### config.mk
export PLATFORM = ihp-sg13g2
export DESIGN_NAME = reg_dump_text_engine_flat
export DESIGN_NICKNAME = d
export VERILOG_FILES = /design/src/rtl/reg_dump_text_engine_if.sv /design/src/rtl/reg_dump_text_engine.sv /design/src/flat_wrapper.sv
export SDC_FILE = /design/constraint.sdc
export NUM_CORES = 1
export LEC_CHECK = 0
export BUFFER_PORTS_ARGS = -buffer_cell sg13g2_buf_1
export CORE_MARGIN = 20
export CORE_UTILIZATION = 25
export CTS_BUF_LIST = sg13g2_buf_16
export DETAILED_ROUTE_END_ITERATION = 12
export PLACE_DENSITY = 0.47
export SYNTH_ARGS = -nofsm -noshare
export SYNTH_HDL_FRONTEND = slang
export SYNTH_SLANG_ARGS = --single-unit
export TNS_END_PERCENT = 30
### constraint.sdc
create_clock -name clk -period 3.3 [get_ports clk]
set_input_delay 0.66 -clock clk [delete_from_list [all_inputs] [get_ports clk]]
set_output_delay 0.66 -clock clk [all_outputs]
set_load 0.03 [all_outputs]
### src/rtl/reg_dump_text_engine_if.sv
// Debug read port plus text-buffer write port of the register dump engine.
// The engine uses the slave view; the core / buffer side uses the master view.
interface reg_dump_text_engine_if #(
  parameter int WORD_SIZE  = 32,
  parameter int REG_ADDR_W = 5,
  parameter int ADDR_W     = 13
);
  logic                  start;
  logic                  busy;
  logic                  done;
  logic [REG_ADDR_W-1:0] reg_addr;
  logic [WORD_SIZE-1:0]  reg_data;
  logic                  wr_en;
  logic [ADDR_W-1:0]     wr_addr;
  logic [31:0]           wr_data;
  logic                  wr_ready;

  modport slave (
    input  start, reg_data, wr_ready,
    output busy, done, reg_addr, wr_en, wr_addr, wr_data
  );

  modport master (
    output start, reg_data, wr_ready,
    input  busy, done, reg_addr, wr_en, wr_addr, wr_data
  );
endinterface

### src/rtl/reg_dump_text_engine.sv
// Snapshots each register through the debug read port and prints it as upper-case ASCII hex,
// one text row per register. Define REG_DUMP_LABEL_EN to prefix each row with "xNN: ".
module reg_dump_text_engine #(
  parameter int          WORD_SIZE  = 32,
  parameter int          REG_COUNT  = 32,
  parameter int          REG_ADDR_W = 5,
  parameter int          ADDR_W     = 13,
  parameter int          ROW_STRIDE = 80,
  parameter int          BASE_ADDR  = 0,
  parameter int          RD_LATENCY = 1,
  parameter logic [23:0] ATTR       = 24'hFFFFFF
) (
  input logic                   clk,
  input logic                   rst,
  reg_dump_text_engine_if.slave bus
);

  localparam int DIGITS = WORD_SIZE / 4;
`ifdef REG_DUMP_LABEL_EN
  localparam int LABEL_CHARS = 5;
`else
  localparam int LABEL_CHARS = 0;
`endif
  localparam int CHARS = DIGITS + LABEL_CHARS;
  localparam int COL_W = $clog2(CHARS + 1);
  localparam int IDX_W = 7;
  localparam int LAT_W = 2;

  typedef enum logic [2:0] {IDLE, REQ, WAIT_RD, EMIT, DONE} state_t;

  state_t               state, state_nx;
  logic [IDX_W-1:0]     r;
  logic [COL_W-1:0]     c;
  logic [LAT_W-1:0]     lat;
  logic [WORD_SIZE-1:0] snap;
  logic [7:0]           ch;
  logic                 accept, last_char, last_reg, lat_last;

  function automatic logic [7:0] hex_ascii(input logic [3:0] n);
    return (n < 4'd10) ? (8'h30 + {4'h0, n}) : (8'h37 + {4'h0, n});
  endfunction

  function automatic logic [3:0] nibble_at(input logic [WORD_SIZE-1:0] w, input int idx);
    return 4'(w >> (4 * idx));
  endfunction

  assign accept    = (state == EMIT) && bus.wr_ready;
  assign last_char = (c == COL_W'(CHARS - 1));
  assign last_reg  = (r == IDX_W'(REG_COUNT - 1));
  assign lat_last  = (lat == LAT_W'(1));
  assign bus.reg_addr = REG_ADDR_W'(r);

  always_ff @(posedge clk or negedge rst) begin
    if (!rst) state <= IDLE;
    else      state <= state_nx;
  end

  always_comb begin
    state_nx    = state;
    bus.busy    = (state != IDLE);
    bus.done    = (state == DONE);
    bus.wr_en   = 1'b0;
    bus.wr_addr = '0;
    bus.wr_data = '0;
    unique case (state)
      IDLE:    if (bus.start) state_nx = REQ;
      REQ:     state_nx = WAIT_RD;
      WAIT_RD: if (lat_last) state_nx = EMIT;
      EMIT: begin
        bus.wr_en   = 1'b1;
        bus.wr_addr = ADDR_W'(BASE_ADDR + int'(r) * ROW_STRIDE + int'(c));
        bus.wr_data = {ch, ATTR};
        if (accept && last_char) state_nx = last_reg ? DONE : REQ;
      end
      DONE:    state_nx = IDLE;
      default: state_nx = IDLE;
    endcase
  end

  // Character for column c: optional label cells first, then hex digits MSB nibble first.
  always_comb begin
    ch = hex_ascii(nibble_at(snap, DIGITS - 1 - (int'(c) - LABEL_CHARS)));
`ifdef REG_DUMP_LABEL_EN
    if      (c == COL_W'(0)) ch = 8'h78;
    else if (c == COL_W'(1)) ch = 8'h30 + {1'b0, r / IDX_W'(10)};
    else if (c == COL_W'(2)) ch = 8'h30 + {1'b0, r % IDX_W'(10)};
    else if (c == COL_W'(3)) ch = 8'h3A;
    else if (c == COL_W'(4)) ch = 8'h20;
`endif
  end

  // The snapshot is frozen for the whole row so live register writes cannot tear the text.
  always_ff @(posedge clk or negedge rst) begin
    if (!rst) begin
      r    <= '0;
      c    <= '0;
      lat  <= '0;
      snap <= '0;
    end else begin
      case (state)
        IDLE: if (bus.start) r <= '0;
        REQ:  lat <= LAT_W'(RD_LATENCY);
        WAIT_RD: begin
          lat <= lat - LAT_W'(1);
          if (lat_last) begin
            snap <= bus.reg_data;
            c    <= '0;
          end
        end
        EMIT: if (accept) begin
          c <= c + COL_W'(1);
          if (last_char && !last_reg) r <= r + IDX_W'(1);
        end
        default: ;
      endcase
    end
  end

endmodule

### src/flat_wrapper.sv
// flat-port wrapper written by rule: the top's interface ports become plain ports
module reg_dump_text_engine_flat 
#(
  parameter int          WORD_SIZE  = 32,
  parameter int          REG_COUNT  = 32,
  parameter int          REG_ADDR_W = 5,
  parameter int          ADDR_W     = 13,
  parameter int          ROW_STRIDE = 80,
  parameter int          BASE_ADDR  = 0,
  parameter int          RD_LATENCY = 1,
  parameter logic [23:0] ATTR       = 24'hFFFFFF
)
  (clk, rst, bus_start, bus_reg_data, bus_wr_ready, bus_busy, bus_done, bus_reg_addr, bus_wr_en, bus_wr_addr, bus_wr_data);
  reg_dump_text_engine_if #(.WORD_SIZE(WORD_SIZE), .REG_ADDR_W(REG_ADDR_W), .ADDR_W(ADDR_W)) bus_i ();
  input logic clk;
  input logic rst;
  input wire logic [$bits(bus_i.start)-1:0] bus_start;
  input wire logic [$bits(bus_i.reg_data)-1:0] bus_reg_data;
  input wire logic [$bits(bus_i.wr_ready)-1:0] bus_wr_ready;
  output wire logic [$bits(bus_i.busy)-1:0] bus_busy;
  output wire logic [$bits(bus_i.done)-1:0] bus_done;
  output wire logic [$bits(bus_i.reg_addr)-1:0] bus_reg_addr;
  output wire logic [$bits(bus_i.wr_en)-1:0] bus_wr_en;
  output wire logic [$bits(bus_i.wr_addr)-1:0] bus_wr_addr;
  output wire logic [$bits(bus_i.wr_data)-1:0] bus_wr_data;
  assign bus_i.start = bus_start;
  assign bus_i.reg_data = bus_reg_data;
  assign bus_i.wr_ready = bus_wr_ready;
  assign bus_busy = bus_i.busy;
  assign bus_done = bus_i.done;
  assign bus_reg_addr = bus_i.reg_addr;
  assign bus_wr_en = bus_i.wr_en;
  assign bus_wr_addr = bus_i.wr_addr;
  assign bus_wr_data = bus_i.wr_data;
  reg_dump_text_engine #(.WORD_SIZE(WORD_SIZE), .REG_COUNT(REG_COUNT), .REG_ADDR_W(REG_ADDR_W), .ADDR_W(ADDR_W), .ROW_STRIDE(ROW_STRIDE), .BASE_ADDR(BASE_ADDR), .RD_LATENCY(RD_LATENCY), .ATTR(ATTR)) u_core (.clk(clk), .rst(rst), .bus(bus_i));
endmodule
==> insert_results.sql, run 1 <==
INSERT INTO impl_metrics (metric_group, metric, value, unit) VALUES
('status', 'outcome', 'finished clean', ''),
('die', 'fp.dieArea', '0.03557', 'sq mm'),
('yosys', 'synthesis.area', '0.005521', 'sq mm'),
('placement', 'placed_cell_area', '0.005948', 'sq mm'),
('sta', 'finalSetupTns', '0', 'ns'),
('sta', 'post-route-period-util', '0.7053', ''),
('critical_path', 'worst-r2r-setup-slack', '1.65', 'ns'),
('clock_network', 'level_count_of_the_clock_h_tree', '3', ''),
('clock_network', 'cts_num_sinks', '48', ''),
('sta', 'slew_violations', '0', ''),
('grt', 'grt_first_pass_wirelength', '18430', 'um'),
('finish', 'area_growth', '15.12', '%'),
('power', 'p_sw_frac', '0.3597', ''),
('detailed_routing', 'metal4_length', '77', 'um'),
('critical_path', 'critical_path.endpoint_type', 'output port', ''),
('critical_path', 'critical_path.slowest_cell', 'dfrbpq_1', ''),
('finish', 'nets', '451', ''),
('detailed_routing', 'route.detailed.wl_per_inst', '29.19', 'um'),
('clock_network', 'clock_tree.buffer_depth', '2', ''),
('die', 'initial_utilization', '0.2592', ''),
('die', 'well_tap_count', '0', ''),
('die', 'core', '0.02130', 'sq mm'),
('finish', 'regArea', '0.002351', 'sq mm'),
('placement', 'hpwlAfterDp', '9975', 'um'),
('power', 'clockPowerShare', '0.166', ''),
('die', 'design.portCount', '89', ''),
('critical_path', 'worst-path-stages', '7', ''),
('flow_run', 'maxCapViolations', '0', ''),
('sta', 'finalSetupViolCount', '0', ''),
('critical_path', 'timing.critical_path.mode_cell', 'buf_1', ''),
('detailed_routing', 'ant_nets', '0', ''),
('detailed_routing', 'viasPerCell', '5.964', ''),
('clock_network', 'tritoncts', 'built', ''),
('yosys', 'synth.yosys.seq_area_share', '0.4259', ''),
('sta', 'max_slew.worst_pin.slew', '0.3271', 'ns'),
('placement', 'placement.setup.worst_slack', '1.140', 'ns'),
('yosys', 'syn_inst', '336', ''),
('grt', 'groute.usage.overall', '0.04534', ''),
('clock_network', 'clockRootBuffer', 'buf_16', ''),
('critical_path', 'top_delay_family_on_crit_path', 'multiplexers', ''),
('sta', 'worst_setup_slack_final', '0.9726', 'ns'),
('detailed_routing', 'drt_first_iter_violations', '62', ''),
('critical_path', 'path_cells', 'buf_1 > mux4_1 > and2_1 > a22oi_1 > nand2b_1 > mux2_1 > buf_1', ''),
('hold_path', 'timing.hold.worst_path_depth', '1', ''),
('detailed_routing', 'route.final.wire_length', '12050', 'um'),
('placement', 'finalWeightedCongestion', '0.5173', ''),
('sta', 'hold_violations', '0', ''),
('power', 'leakagePower', '963.8', 'nW'),
('detailed_routing', 'post-route-drc-count', '0', ''),
('detailed_routing', 'via_count', '2463', ''),
('finish', 'layout.cells.most_common', 'buf_1', ''),
('detailed_routing', 'metal2Wirelength', '6831', 'um'),
('power', 'power.density_cell_area', '539.7', 'mW/mm^2'),
('clock_network', 'cts_hold_buffers', '0', ''),
('yosys', 'synth_cell_types', '31', ''),
('power', 'seqPwrFrac', '0.386', ''),
('clock_network', 'cts-buffers-inserted', '9', ''),
('hold_path', 'class_of_the_tightest_hold_or_removal_check', 'register to register', ''),
('critical_path', 'slowest_delay', '0.33', 'ns'),
('critical_path', 'worst-path-max-fanout', '8', ''),
('sta', 'fanout_violations', '0', ''),
('sta', 'grt_setup_unrepaired', 'false', ''),
('yosys', 'synth_warn', '1', ''),
('power', 'max-vdd-ir-drop', '5.793', 'mV'),
('power', 'power.internal', '0.002195', 'W'),
('critical_path', 'startpoint_type', 'register', ''),
('sta', 'finalCriticalPeriod', '2.327', 'ns'),
('finish', 'fillcell_total', '1432', ''),
('critical_path', 'path_class', 'register to output port', ''),
('grt', 'vias_in_the_first_global_route', '2658', ''),
('critical_path', 'worstPathBufferInverterCount', '2', '');
cells by family after synthesis:
family                 after synthesis  share of synthesized area
AO/OA/AOI/OAI                       64                     0.1160
XOR/XNOR                             8                    0.02103
buffers and inverters               74                     0.1035
flip-flops                          48                     0.4259
multiplexers                        42                     0.1669
other                                1                   0.001315
AND/OR/NAND/NOR                     99                     0.1653
cells in the mapped netlist:
| library cell | instances | share of area |
|---|---|---|
| dfrbpq_1 | 48 | 0.43 |
| tielo | 1 | 0.0013 |
| nor3_2 | 1 | 0.0030 |
| nand4_1 | 7 | 0.014 |
| a21oi_2 | 1 | 0.0026 |
| inv_1 | 18 | 0.018 |
| nor2b_1 | 3 | 0.0049 |
| nand3b_1 | 4 | 0.0092 |
| and3_1 | 7 | 0.016 |
| or3_1 | 1 | 0.0023 |
| nand2b_1 | 5 | 0.0082 |
| nor4_2 | 1 | 0.0039 |
| mux2_1 | 34 | 0.11 |
| a21oi_1 | 19 | 0.031 |
| and4_2 | 1 | 0.0030 |
| buf_4 | 3 | 0.0079 |
| or2_1 | 2 | 0.0033 |
| o21ai_1 | 26 | 0.043 |
| and2_1 | 5 | 0.0082 |
| nand2_1 | 18 | 0.024 |
| nand3_1 | 7 | 0.012 |
| buf_8 | 2 | 0.0085 |
| a22oi_1 | 6 | 0.012 |
| or4_1 | 1 | 0.0026 |
| nor3_1 | 13 | 0.021 |
| nor2_1 | 23 | 0.030 |
| mux4_1 | 8 | 0.055 |
| buf_2 | 7 | 0.012 |
| xnor2_1 | 8 | 0.021 |
| buf_1 | 44 | 0.058 |
| a21o_1 | 12 | 0.028 |
power groups by stage:
stage	Sequential, W	Clock, W	Combinational [W]
5_1_grt	0.00135	0.000596	0.00168
2_1_floorplan	0.00125	0	0.00131
3_3_place_gp	0.00134	0	0.00155
6_report	0.00132	0.000568	0.00154
3_5_place_dp	0.00134	0	0.00155
4_1_cts	0.00133	0.000577	0.00156
through the flow:
step	total power, W	util	instances
CTS	0.003466	0.2983	413
global route	0.003628	0.2983	413
floorplan	0.002556	-	336
global placement	0.002887	0.2792	404
detailed placement	0.002890	0.2792	404
finish	0.003430	0.2983	413
cell type report:
cell class              instances  share of cell area
repair buffers                124              0.1416
tie cells                       1            0.001142
clock buffers                   9             0.06423
flip-flops and latches         48              0.3700
multi-input cells             213              0.4077
inverters                      18             0.01542
routing by layer:
| layer | share of wire | up-vias | GRT usage |
|---|---|---|---|
| Metal5 | 0 | - | 0 |
| Metal4 | 0.0064 | 0 | 0 |
| Metal3 | 0.43 | 18 | 0.07023 |
| Metal2 | 0.57 | 1109 | 0.1165 |
| Metal1 | - | 1336 | - |
worst paths after layout:
path                                      start               to
worst min-delay path            u_core.snap[14]  u_core.snap[14]
worst min register to register  u_core.snap[14]  u_core.snap[14]
worst max register to register      u_core.r[3]      u_core.r[6]
worst max-delay path                u_core.c[2]  bus_wr_data[25]
min in group asynchronous                   rst    u_core.lat[0]
max in group asynchronous                   rst      u_core.r[6]
flip-flops by register name, summed over array words and instances (netlist names):
signal	flops
u_core.c	4
u_core.r	7
u_core.lat	2
u_core.snap	32
u_core.state	3
Power figures use the tool's default switching activity.
==> run 2, diff against run 1 <==
--- a/config.mk
+++ b/config.mk
@@ -5,6 +5,7 @@
 export SDC_FILE = /design/constraint.sdc
 export NUM_CORES = 1
 export LEC_CHECK = 0
+export ABC_AREA = 1
 export BUFFER_PORTS_ARGS = -buffer_cell sg13g2_buf_1
 export CORE_MARGIN = 20
 export CORE_UTILIZATION = 25
==> constraint.sdc (replaced) <==
create_clock -name clk -period 2.2 [get_ports clk]
set_input_delay 0.44 -clock clk [delete_from_list [all_inputs] [get_ports clk]]
set_output_delay 0.44 -clock clk [all_outputs]
set_load 0.03 [all_outputs]
==> run 2 against run 1 <==
Against the previous run: die area decreased by 2.0%; sequential share of layout area increased by 1.2 points; clock skew about the same; sequential cell count unchanged; combinational power increased by 38%; global-route usage about the same; core utilization decreased by 0.55 points; via count decreased by 3.0%; largest cell class is now registers.
==> insert_results.sql, run 2 <==
INSERT INTO impl_metrics (metric_group, metric, value, unit) VALUES
('clock_network', 'tritoncts', 'built', ''),
('critical_path', 'worst_ep_arrival_time', '1.56', 'ns'),
('yosys', 'synth.largest_area_cell', 'dfrbpq_1', ''),
('finish', 'diodes', '0', ''),
('sta', 'final.hold.worst_slack', '0.3065', 'ns'),
('yosys', 'syn_inst', '368', ''),
('grt', 'antenna_found_initial', '0', ''),
('grt', 'grt_max_degree', '9', ''),
('placement', 'placed_cell_area', '0.005750', 'sq mm'),
('detailed_routing', 'metal4_length', '51', 'um'),
('sta', 'finalSetupViolCount', '0', ''),
('clock_network', 'clock_tree.buffer_depth', '2', ''),
('finish', 'layout_top_registers', 'u_core.snap x32, u_core.r x7, u_core.c x4', ''),
('finish', 'most-common-layout-cells', 'buf_1, nand2_1, dfrbpq_1', ''),
('detailed_routing', 'wl_metal3', '5419', 'um'),
('die', 'floorplan.rows', '38', ''),
('grt', 'groute.usage.overall', '0.04568', ''),
('die', 'well_tap_count', '0', ''),
('critical_path', 'crit_required', '1.76', 'ns'),
('finish', 'multiInputGateArea', '0.002286', 'sq mm'),
('critical_path', 'timing.critical_path.mode_cell', 'nand2_2', ''),
('finish', 'regArea', '0.002351', 'sq mm'),
('placement', 'hpwlAfterDp', '9543', 'um'),
('status', 'outcome', 'finished clean', ''),
('sta', 'finalCriticalPeriod', '2.004', 'ns'),
('clock_network', 'cts_num_sinks', '48', ''),
('grt', 'grt_overflow', '0', ''),
('finish', 'final_design_area_no_fill', '0.006158', 'sq mm'),
('sta', 'post-route-period-util', '0.9110', ''),
('yosys', 'synth_cell_types', '31', ''),
('critical_path', 'critical_path.endpoint_type', 'output port', ''),
('hold_path', 'class_of_the_tightest_hold_or_removal_check', 'register to register', ''),
('sta', 'slew_violations', '0', ''),
('finish', 'layout.cells.most_common', 'buf_1', ''),
('detailed_routing', 'viasPerCell', '5.318', ''),
('sta', 'hold_violations', '0', ''),
('sta', 'fanout_violations', '0', ''),
('clock_network', 'insertion_delay_of_the_later_clocked_pin_in_the_worst_skew_pair', '0.16', 'ns'),
('detailed_routing', 'ant_nets', '0', ''),
('critical_path', 'top_delay_family_on_crit_path', 'simple AND/OR/NAND/NOR gates', ''),
('finish', 'area_growth', '14.47', '%'),
('yosys', 'synth_warn', '1', ''),
('critical_path', 'worst-r2r-setup-slack', '0.69', 'ns'),
('detailed_routing', 'metal2Wirelength', '6036', 'um'),
('detailed_routing', 'route.final.wire_length', '11510', 'um'),
('sta', 'worst_setup_slack_final', '0.1958', 'ns'),
('clock_network', 'level_count_of_the_clock_h_tree', '3', ''),
('yosys', 'postSynthRegisterBits', '48', ''),
('critical_path', 'number_of_cells_traversed_by_the_worst_register_to_register_path', '12', ''),
('sta', 'relSlewSlack', '0.9121', ''),
('die', 'core', '0.02103', 'sq mm'),
('die', 'fp.dieArea', '0.03485', 'sq mm'),
('yosys', 'synthesis.area', '0.005380', 'sq mm'),
('clock_network', 'postCtsSetupRepairBufs', '0', ''),
('critical_path', 'worst-path-max-fanout', '8', ''),
('grt', 'grt_first_pass_wirelength', '17730', 'um'),
('clock_network', 'clockRootBuffer', 'buf_16', ''),
('die', 'design.portCount', '89', ''),
('critical_path', 'startpoint_type', 'register', ''),
('grt', 'vias_in_the_first_global_route', '2573', ''),
('detailed_routing', 'drt_first_iter_violations', '76', ''),
('critical_path', 'path_class', 'register to output port', ''),
('critical_path', 'r2r_start', 'u_core.state[0]', ''),
('power', 'power.density_cell_area', '798.8', 'mW/mm^2'),
('finish', 'utilization', '0.2928', ''),
('critical_path', 'slowest_delay', '0.24', 'ns'),
('placement', 'finalWeightedCongestion', '0.4982', ''),
('yosys', 'syn_area_per_cell', '14.62', 'sq um'),
('yosys', 'synth.yosys.seq_area_share', '0.4371', ''),
('power', 'leakagePower', '951.5', 'nW'),
('sta', 'max_slew.worst_pin.slew', '0.2205', 'ns'),
('detailed_routing', 'via_count', '2388', ''),
('critical_path', 'reg_to_reg_end', 'u_core.r[5]', ''),
('clock_network', 'cts.repair.resized', '0', ''),
('finish', 'nets', '487', ''),
('hold_path', 'worstHoldEndpoint', 'u_core.snap[12]', ''),
('yosys', 'most_common_flop_cell_mapped_by_yosys', 'dfrbpq_1', ''),
('detailed_routing', 'route.detailed.wl_per_inst', '25.63', 'um'),
('sta', 'fin_skew', '0.002544', 'ns'),
('hold_path', 'worstHoldStart', 'u_core.snap[12]', ''),
('clock_network', 'clk_pin_slew_worst_paths', '0.02', 'ns'),
('yosys', 'synth_top_area_share', '0.4371', ''),
('finish', 'fillcell_total', '1466', ''),
('detailed_routing', 'post-route-drc-count', '0', ''),
('critical_path', 'critical_path.slowest_cell', 'dfrbpq_1', ''),
('flow_run', 'maxCapViolations', '0', ''),
('finish', 'largest_register_ff_count', '32', ''),
('detailed_routing', 'detail_route.first_pass.iterations', '4', ''),
('power', 'max-vdd-ir-drop', '10.86', 'mV'),
('clock_network', 'cts_hold_buffers', '0', ''),
('clock_network', 'cts-buffers-inserted', '9', ''),
('yosys', 'synth.area.top_cells', 'dfrbpq_1, nand2_1, mux2_1, a21oi_1, buf_1', ''),
('yosys', 'post-synth-top-count-cell', 'nand2_1', ''),
('sta', 'finalSetupTns', '0', 'ns'),
('placement', 'placement.setup.worst_slack', '0.3776', 'ns'),
('die', 'die_width', '186.7', 'um'),
('die', 'die_h', '186.7', 'um'),
('hold_path', 'timing.hold.worst_path_depth', '2', ''),
('yosys', 'postSynthNetCount', '404', ''),
('die', 'initial_utilization', '0.2558', ''),
('sta', 'grt_setup_unrepaired', 'false', ''),
('finish', 'top_register', 'u_core.snap', ''),
('finish', 'final_layout_size_suffix_gt1_frac', '0.07795', ''),
('yosys', 'synth_common_cells', 'nand2_1, dfrbpq_1, inv_1', ''),
('critical_path', 'worst-path-stages', '10', ''),
('critical_path', 'path_cells', 'buf_1 > nand2_2 > a21oi_1 > nor2_1 > nand2_1 > nand2_2 > nand2_2 > nand3_1 > a21oi_1 > buf_1', ''),
('critical_path', 'worstPathBufferInverterCount', '2', ''),
('placement', 'numPortBuffers', '87', ''),
('sta', 'clock.fmax', '499.0', 'MHz');
## run 2: changes by cell type after synthesis, moves of 8 or more
cell and delta:
mux2_1 -10, mux4_1 -8, nand2_1 +49, a21o_1 -10, nand2_2 +11, nand2b_1 +9
inv_1 +19, a21oi_1 +11, buf_1 -12, nor3_1 -9
## run 2: metrics by stage
stage	total power, W	cells
2_1_floorplan	0.003633	368
3_3_place_gp	0.004072	440
3_5_place_dp	0.004093	440
4_1_cts	0.004979	449
5_1_grt	0.005231	449
6_report	0.004919	449
## run 2: worst max path at each step
stage	startpoint	endpoint
after floorplan	u_core.state[1]	bus_wr_data[29]
after global placement	u_core.c[0]	bus_wr_data[25]
after detailed placement	u_core.c[0]	bus_wr_data[25]
after CTS	u_core.c[0]	bus_wr_data[25]
after global routing	u_core.c[0]	bus_wr_data[25]
final	u_core.c[0]	bus_wr_data[24]
## run 2: cells by family (layout without fill, tap and decap cells)
| logic type | Yosys count | after routing | share of synthesized area |
|---|---|---|---|
| AOI/OAI and AO/OA | 58 | 58 | 0.1025 |
| xor gates and xnor gates | 7 | 7 | 0.01889 |
| buffers and inverters | 85 | 166 | 0.1366 |
| DFF | 48 | 48 | 0.4371 |
| muxes | 24 | 24 | 0.08094 |
| other | 1 | 1 | 0.001349 |
| and+or+nand+nor | 145 | 145 | 0.2226 |
## run 2: tightest hold or removal path, cell delays in order, from the launching register on
cell and delay (ns):
dfrbpq_1 0.16, inv_1 0.04, o21ai_1 0.06
## run 2: per-layer routing
layer,GRT usage,share of wire,up-vias
Metal5,0,0,-
Metal4,0,0.0044,0
Metal3,0.07411,0.47,6
Metal2,0.1128,0.52,1037
Metal1,-,-,1345
## run 2: area by class of cell
type | instances | area share
timing repair buffer | 116 | 0.1385
clock buffer | 9 | 0.06629
sequential | 48 | 0.3819
multi-input combinational | 234 | 0.3712
inverter | 41 | 0.04095
tie | 1 | 0.001179
## run 2: report_power, final
part	switching, W	internal, W
logic	0.00141	0.000723
registers	0.000187	0.00173
clock network	0.000273	0.000594
total	0.00187	0.00305
==> run 3, diff against run 2 <==
==> constraint.sdc (replaced) <==
create_clock -name clk -period 2.5 [get_ports clk]
set_input_delay 0.5 -clock clk [delete_from_list [all_inputs] [get_ports clk]]
set_output_delay 0.5 -clock clk [all_outputs]
set_load 0.03 [all_outputs]
==> run 3 against run 2 <==
Against the previous run: hold slack better by 0.00069 ns; total power fell by 13%; via count increased by 1.5%; first-iteration DRC count down 26%; global-route usage down 0.094 points; sequential power decreased by 12%; sequential cell count stayed put; design area is 0.29% lower; core utilization decreased by 0.086 points; setup slack better by 0.25 ns; non-clock buffer count fell by 1; die area is the same; critical endpoint unchanged.
==> insert_results.sql, run 3 (synthesis results as in run 2) <==
INSERT INTO impl_metrics (metric_group, metric, value, unit) VALUES
('finish', 'diodes', '0', ''),
('clock_network', 'cts-buffers-inserted', '9', ''),
('finish', 'most-common-layout-cells', 'buf_1, nand2_1, dfrbpq_1', ''),
('sta', 'relSlewSlack', '0.9030', ''),
('placement', 'finalWeightedCongestion', '0.4998', ''),
('finish', 'fillcell_total', '1471', ''),
('die', 'well_tap_count', '0', ''),
('critical_path', 'path_class', 'register to output port', ''),
('flow_run', 'maxCapViolations', '0', ''),
('sta', 'post-route-period-util', '0.8199', ''),
('clock_network', 'cts_hold_buffers', '0', ''),
('die', 'design.portCount', '89', ''),
('status', 'outcome', 'finished clean', ''),
('grt', 'vias_in_the_first_global_route', '2554', ''),
('sta', 'slew_violations', '0', ''),
('die', 'die_h', '186.7', 'um'),
('die', 'initial_utilization', '0.2558', ''),
('die', 'floorplan.rows', '38', ''),
('clock_network', 'clockRootBuffer', 'buf_16', ''),
('sta', 'finalCriticalPeriod', '2.050', 'ns'),
('power', 'leakagePower', '951.4', 'nW'),
('die', 'fp.dieArea', '0.03485', 'sq mm'),
('critical_path', 'crit_required', '2.00', 'ns'),
('detailed_routing', 'ant_nets', '0', ''),
('clock_network', 'clock_tree.buffer_depth', '2', ''),
('die', 'core', '0.02103', 'sq mm'),
('sta', 'hold_violations', '0', ''),
('critical_path', 'timing.critical_path.mode_cell', 'nand2_1', ''),
('finish', 'layout_top_registers', 'u_core.snap x32, u_core.r x7, u_core.c x4', ''),
('sta', 'max_slew.worst_pin.slew', '0.2433', 'ns'),
('grt', 'grt_max_degree', '9', ''),
('power', 'max-vdd-ir-drop', '7.824', 'mV'),
('sta', 'fanout_violations', '0', ''),
('finish', 'largest_register_ff_count', '32', ''),
('finish', 'top_register', 'u_core.snap', ''),
('detailed_routing', 'via_count', '2423', ''),
('placement', 'numPortBuffers', '87', ''),
('power', 'power.density_cell_area', '700.7', 'mW/mm^2'),
('detailed_routing', 'wl_metal3', '5489', 'um'),
('detailed_routing', 'metal2Wirelength', '5947', 'um'),
('finish', 'regArea', '0.002351', 'sq mm'),
('die', 'die_width', '186.7', 'um'),
('clock_network', 'postCtsSetupRepairBufs', '0', ''),
('critical_path', 'worst_ep_arrival_time', '1.55', 'ns'),
('critical_path', 'critical_path.slowest_cell', 'dfrbpq_1', ''),
('detailed_routing', 'post-route-drc-count', '0', ''),
('critical_path', 'slowest_delay', '0.26', 'ns'),
('critical_path', 'worst-path-max-fanout', '7', ''),
('sta', 'grt_setup_unrepaired', 'false', ''),
('clock_network', 'tritoncts', 'built', ''),
('clock_network', 'cts_num_sinks', '48', ''),
('critical_path', 'startpoint_type', 'register', ''),
('hold_path', 'class_of_the_tightest_hold_or_removal_check', 'register to register', ''),
('finish', 'nets', '486', ''),
('grt', 'grt_overflow', '0', ''),
('clock_network', 'clk_pin_slew_worst_paths', '0.02', 'ns'),
('placement', 'placedCellCount', '439', ''),
('sta', 'finalSetupViolCount', '0', ''),
('finish', 'multiInputGateArea', '0.002286', 'sq mm'),
('critical_path', 'critical_path.endpoint_type', 'output port', ''),
('placement', 'hpwlAfterDp', '9582', 'um'),
('detailed_routing', 'viasPerCell', '5.408', ''),
('sta', 'fin_skew', '0.004207', 'ns'),
('finish', 'area_growth', '14.13', '%'),
('finish', 'stdcell_count', '448', ''),
('grt', 'grt_first_pass_wirelength', '17320', 'um'),
('critical_path', 'path_cells', 'buf_1 > nor2_1 > nor2b_1 > nand2_1 > nand2_1 > nand2_1 > nand2_1 > nand2_2 > nand2_2 > nand3_1 > a21oi_1 > buf_1', ''),
('detailed_routing', 'drt_first_iter_violations', '56', ''),
('detailed_routing', 'route.detailed.wl_per_inst', '25.59', 'um'),
('sta', 'clock.fmax', '487.9', 'MHz'),
('detailed_routing', 'route.final.wire_length', '11460', 'um'),
('detailed_routing', 'detail_route.first_pass.iterations', '4', ''),
('sta', 'finalSetupTns', '0', 'ns'),
('clock_network', 'insertion_delay_of_the_later_clocked_pin_in_the_worst_skew_pair', '0.16', 'ns'),
('critical_path', 'number_of_cells_traversed_by_the_worst_register_to_register_path', '11', ''),
('grt', 'antenna_found_initial', '0', ''),
('detailed_routing', 'metal4_length', '26', 'um'),
('finish', 'layout.cells.most_common', 'buf_1', ''),
('hold_path', 'timing.hold.worst_path_depth', '2', ''),
('grt', 'groute.usage.overall', '0.04473', ''),
('clock_network', 'cts.repair.resized', '0', ''),
('clock_network', 'level_count_of_the_clock_h_tree', '3', ''),
('finish', 'final_layout_size_suffix_gt1_frac', '0.07143', '');
## run 3: changes by cell type in the layout (fill, tap and decap cells not counted), sizes merged
cell,before,now
buf,125,124
## run 3: critical path: cells and delay by family, from the launching register on
kind / cells / cell delay (ns)
compound gates: 1 / 0.17
flops: 1 / 0.26
simple gates: 9 / 0.56
buf+inv: 2 / 0.39
## run 3: layer usage
layer,track usage,vias to the layer above,part of all wire
Metal1,-,1345,-
Metal2,0.1074,1068,0.52
Metal3,0.07492,10,0.48
Metal4,0,0,0.0023
Metal5,0,-,0
## run 3: report_power, final
group	total (W)	switching, W	internal (W)
clock network	0.000758	0.000234	0.000523
logic	0.00186	0.00123	0.000631
registers	0.00169	0.000162	0.00152
total	0.00430	0.00162	0.00268
## run 3: worst paths after layout
kind	startpoint	end	slack [ns]
max	u_core.c[2]	bus_wr_data[24]	0.45
min	u_core.snap[12]	u_core.snap[12]	0.31
max reg2reg	u_core.state[0]	u_core.r[5]	1.06
min reg2reg	u_core.snap[12]	u_core.snap[12]	0.31
max in group asynchronous	rst	u_core.snap[21]	1.25
min in group asynchronous	rst	u_core.snap[13]	0.63
## run 3: layout make-up
| class | instances | share of cell area |
|---|---|---|
| clock buffers | 9 | 0.06649 |
| inverters | 41 | 0.04108 |
| tie cells | 1 | 0.001182 |
| repair buffers | 115 | 0.1359 |
| flip-flops and latches | 48 | 0.3830 |
| multi-input cells | 234 | 0.3723 |
## run 3: stage by stage
stage	utilization	hold slack, ns	instance area [sq um]	power [W]	worst slack, ns
floorplan	-	0.2791	5380	0.003197	0.8647
global placement	0.2726	0.2944	5732	0.003584	0.6640
detailed placement	0.2726	0.3016	5732	0.003593	0.6195
CTS	0.2920	0.3097	6140	0.004362	0.4370
global route	0.2920	0.3255	6140	0.004573	0.3162
finish	0.2920	0.3072	6140	0.004302	0.4502
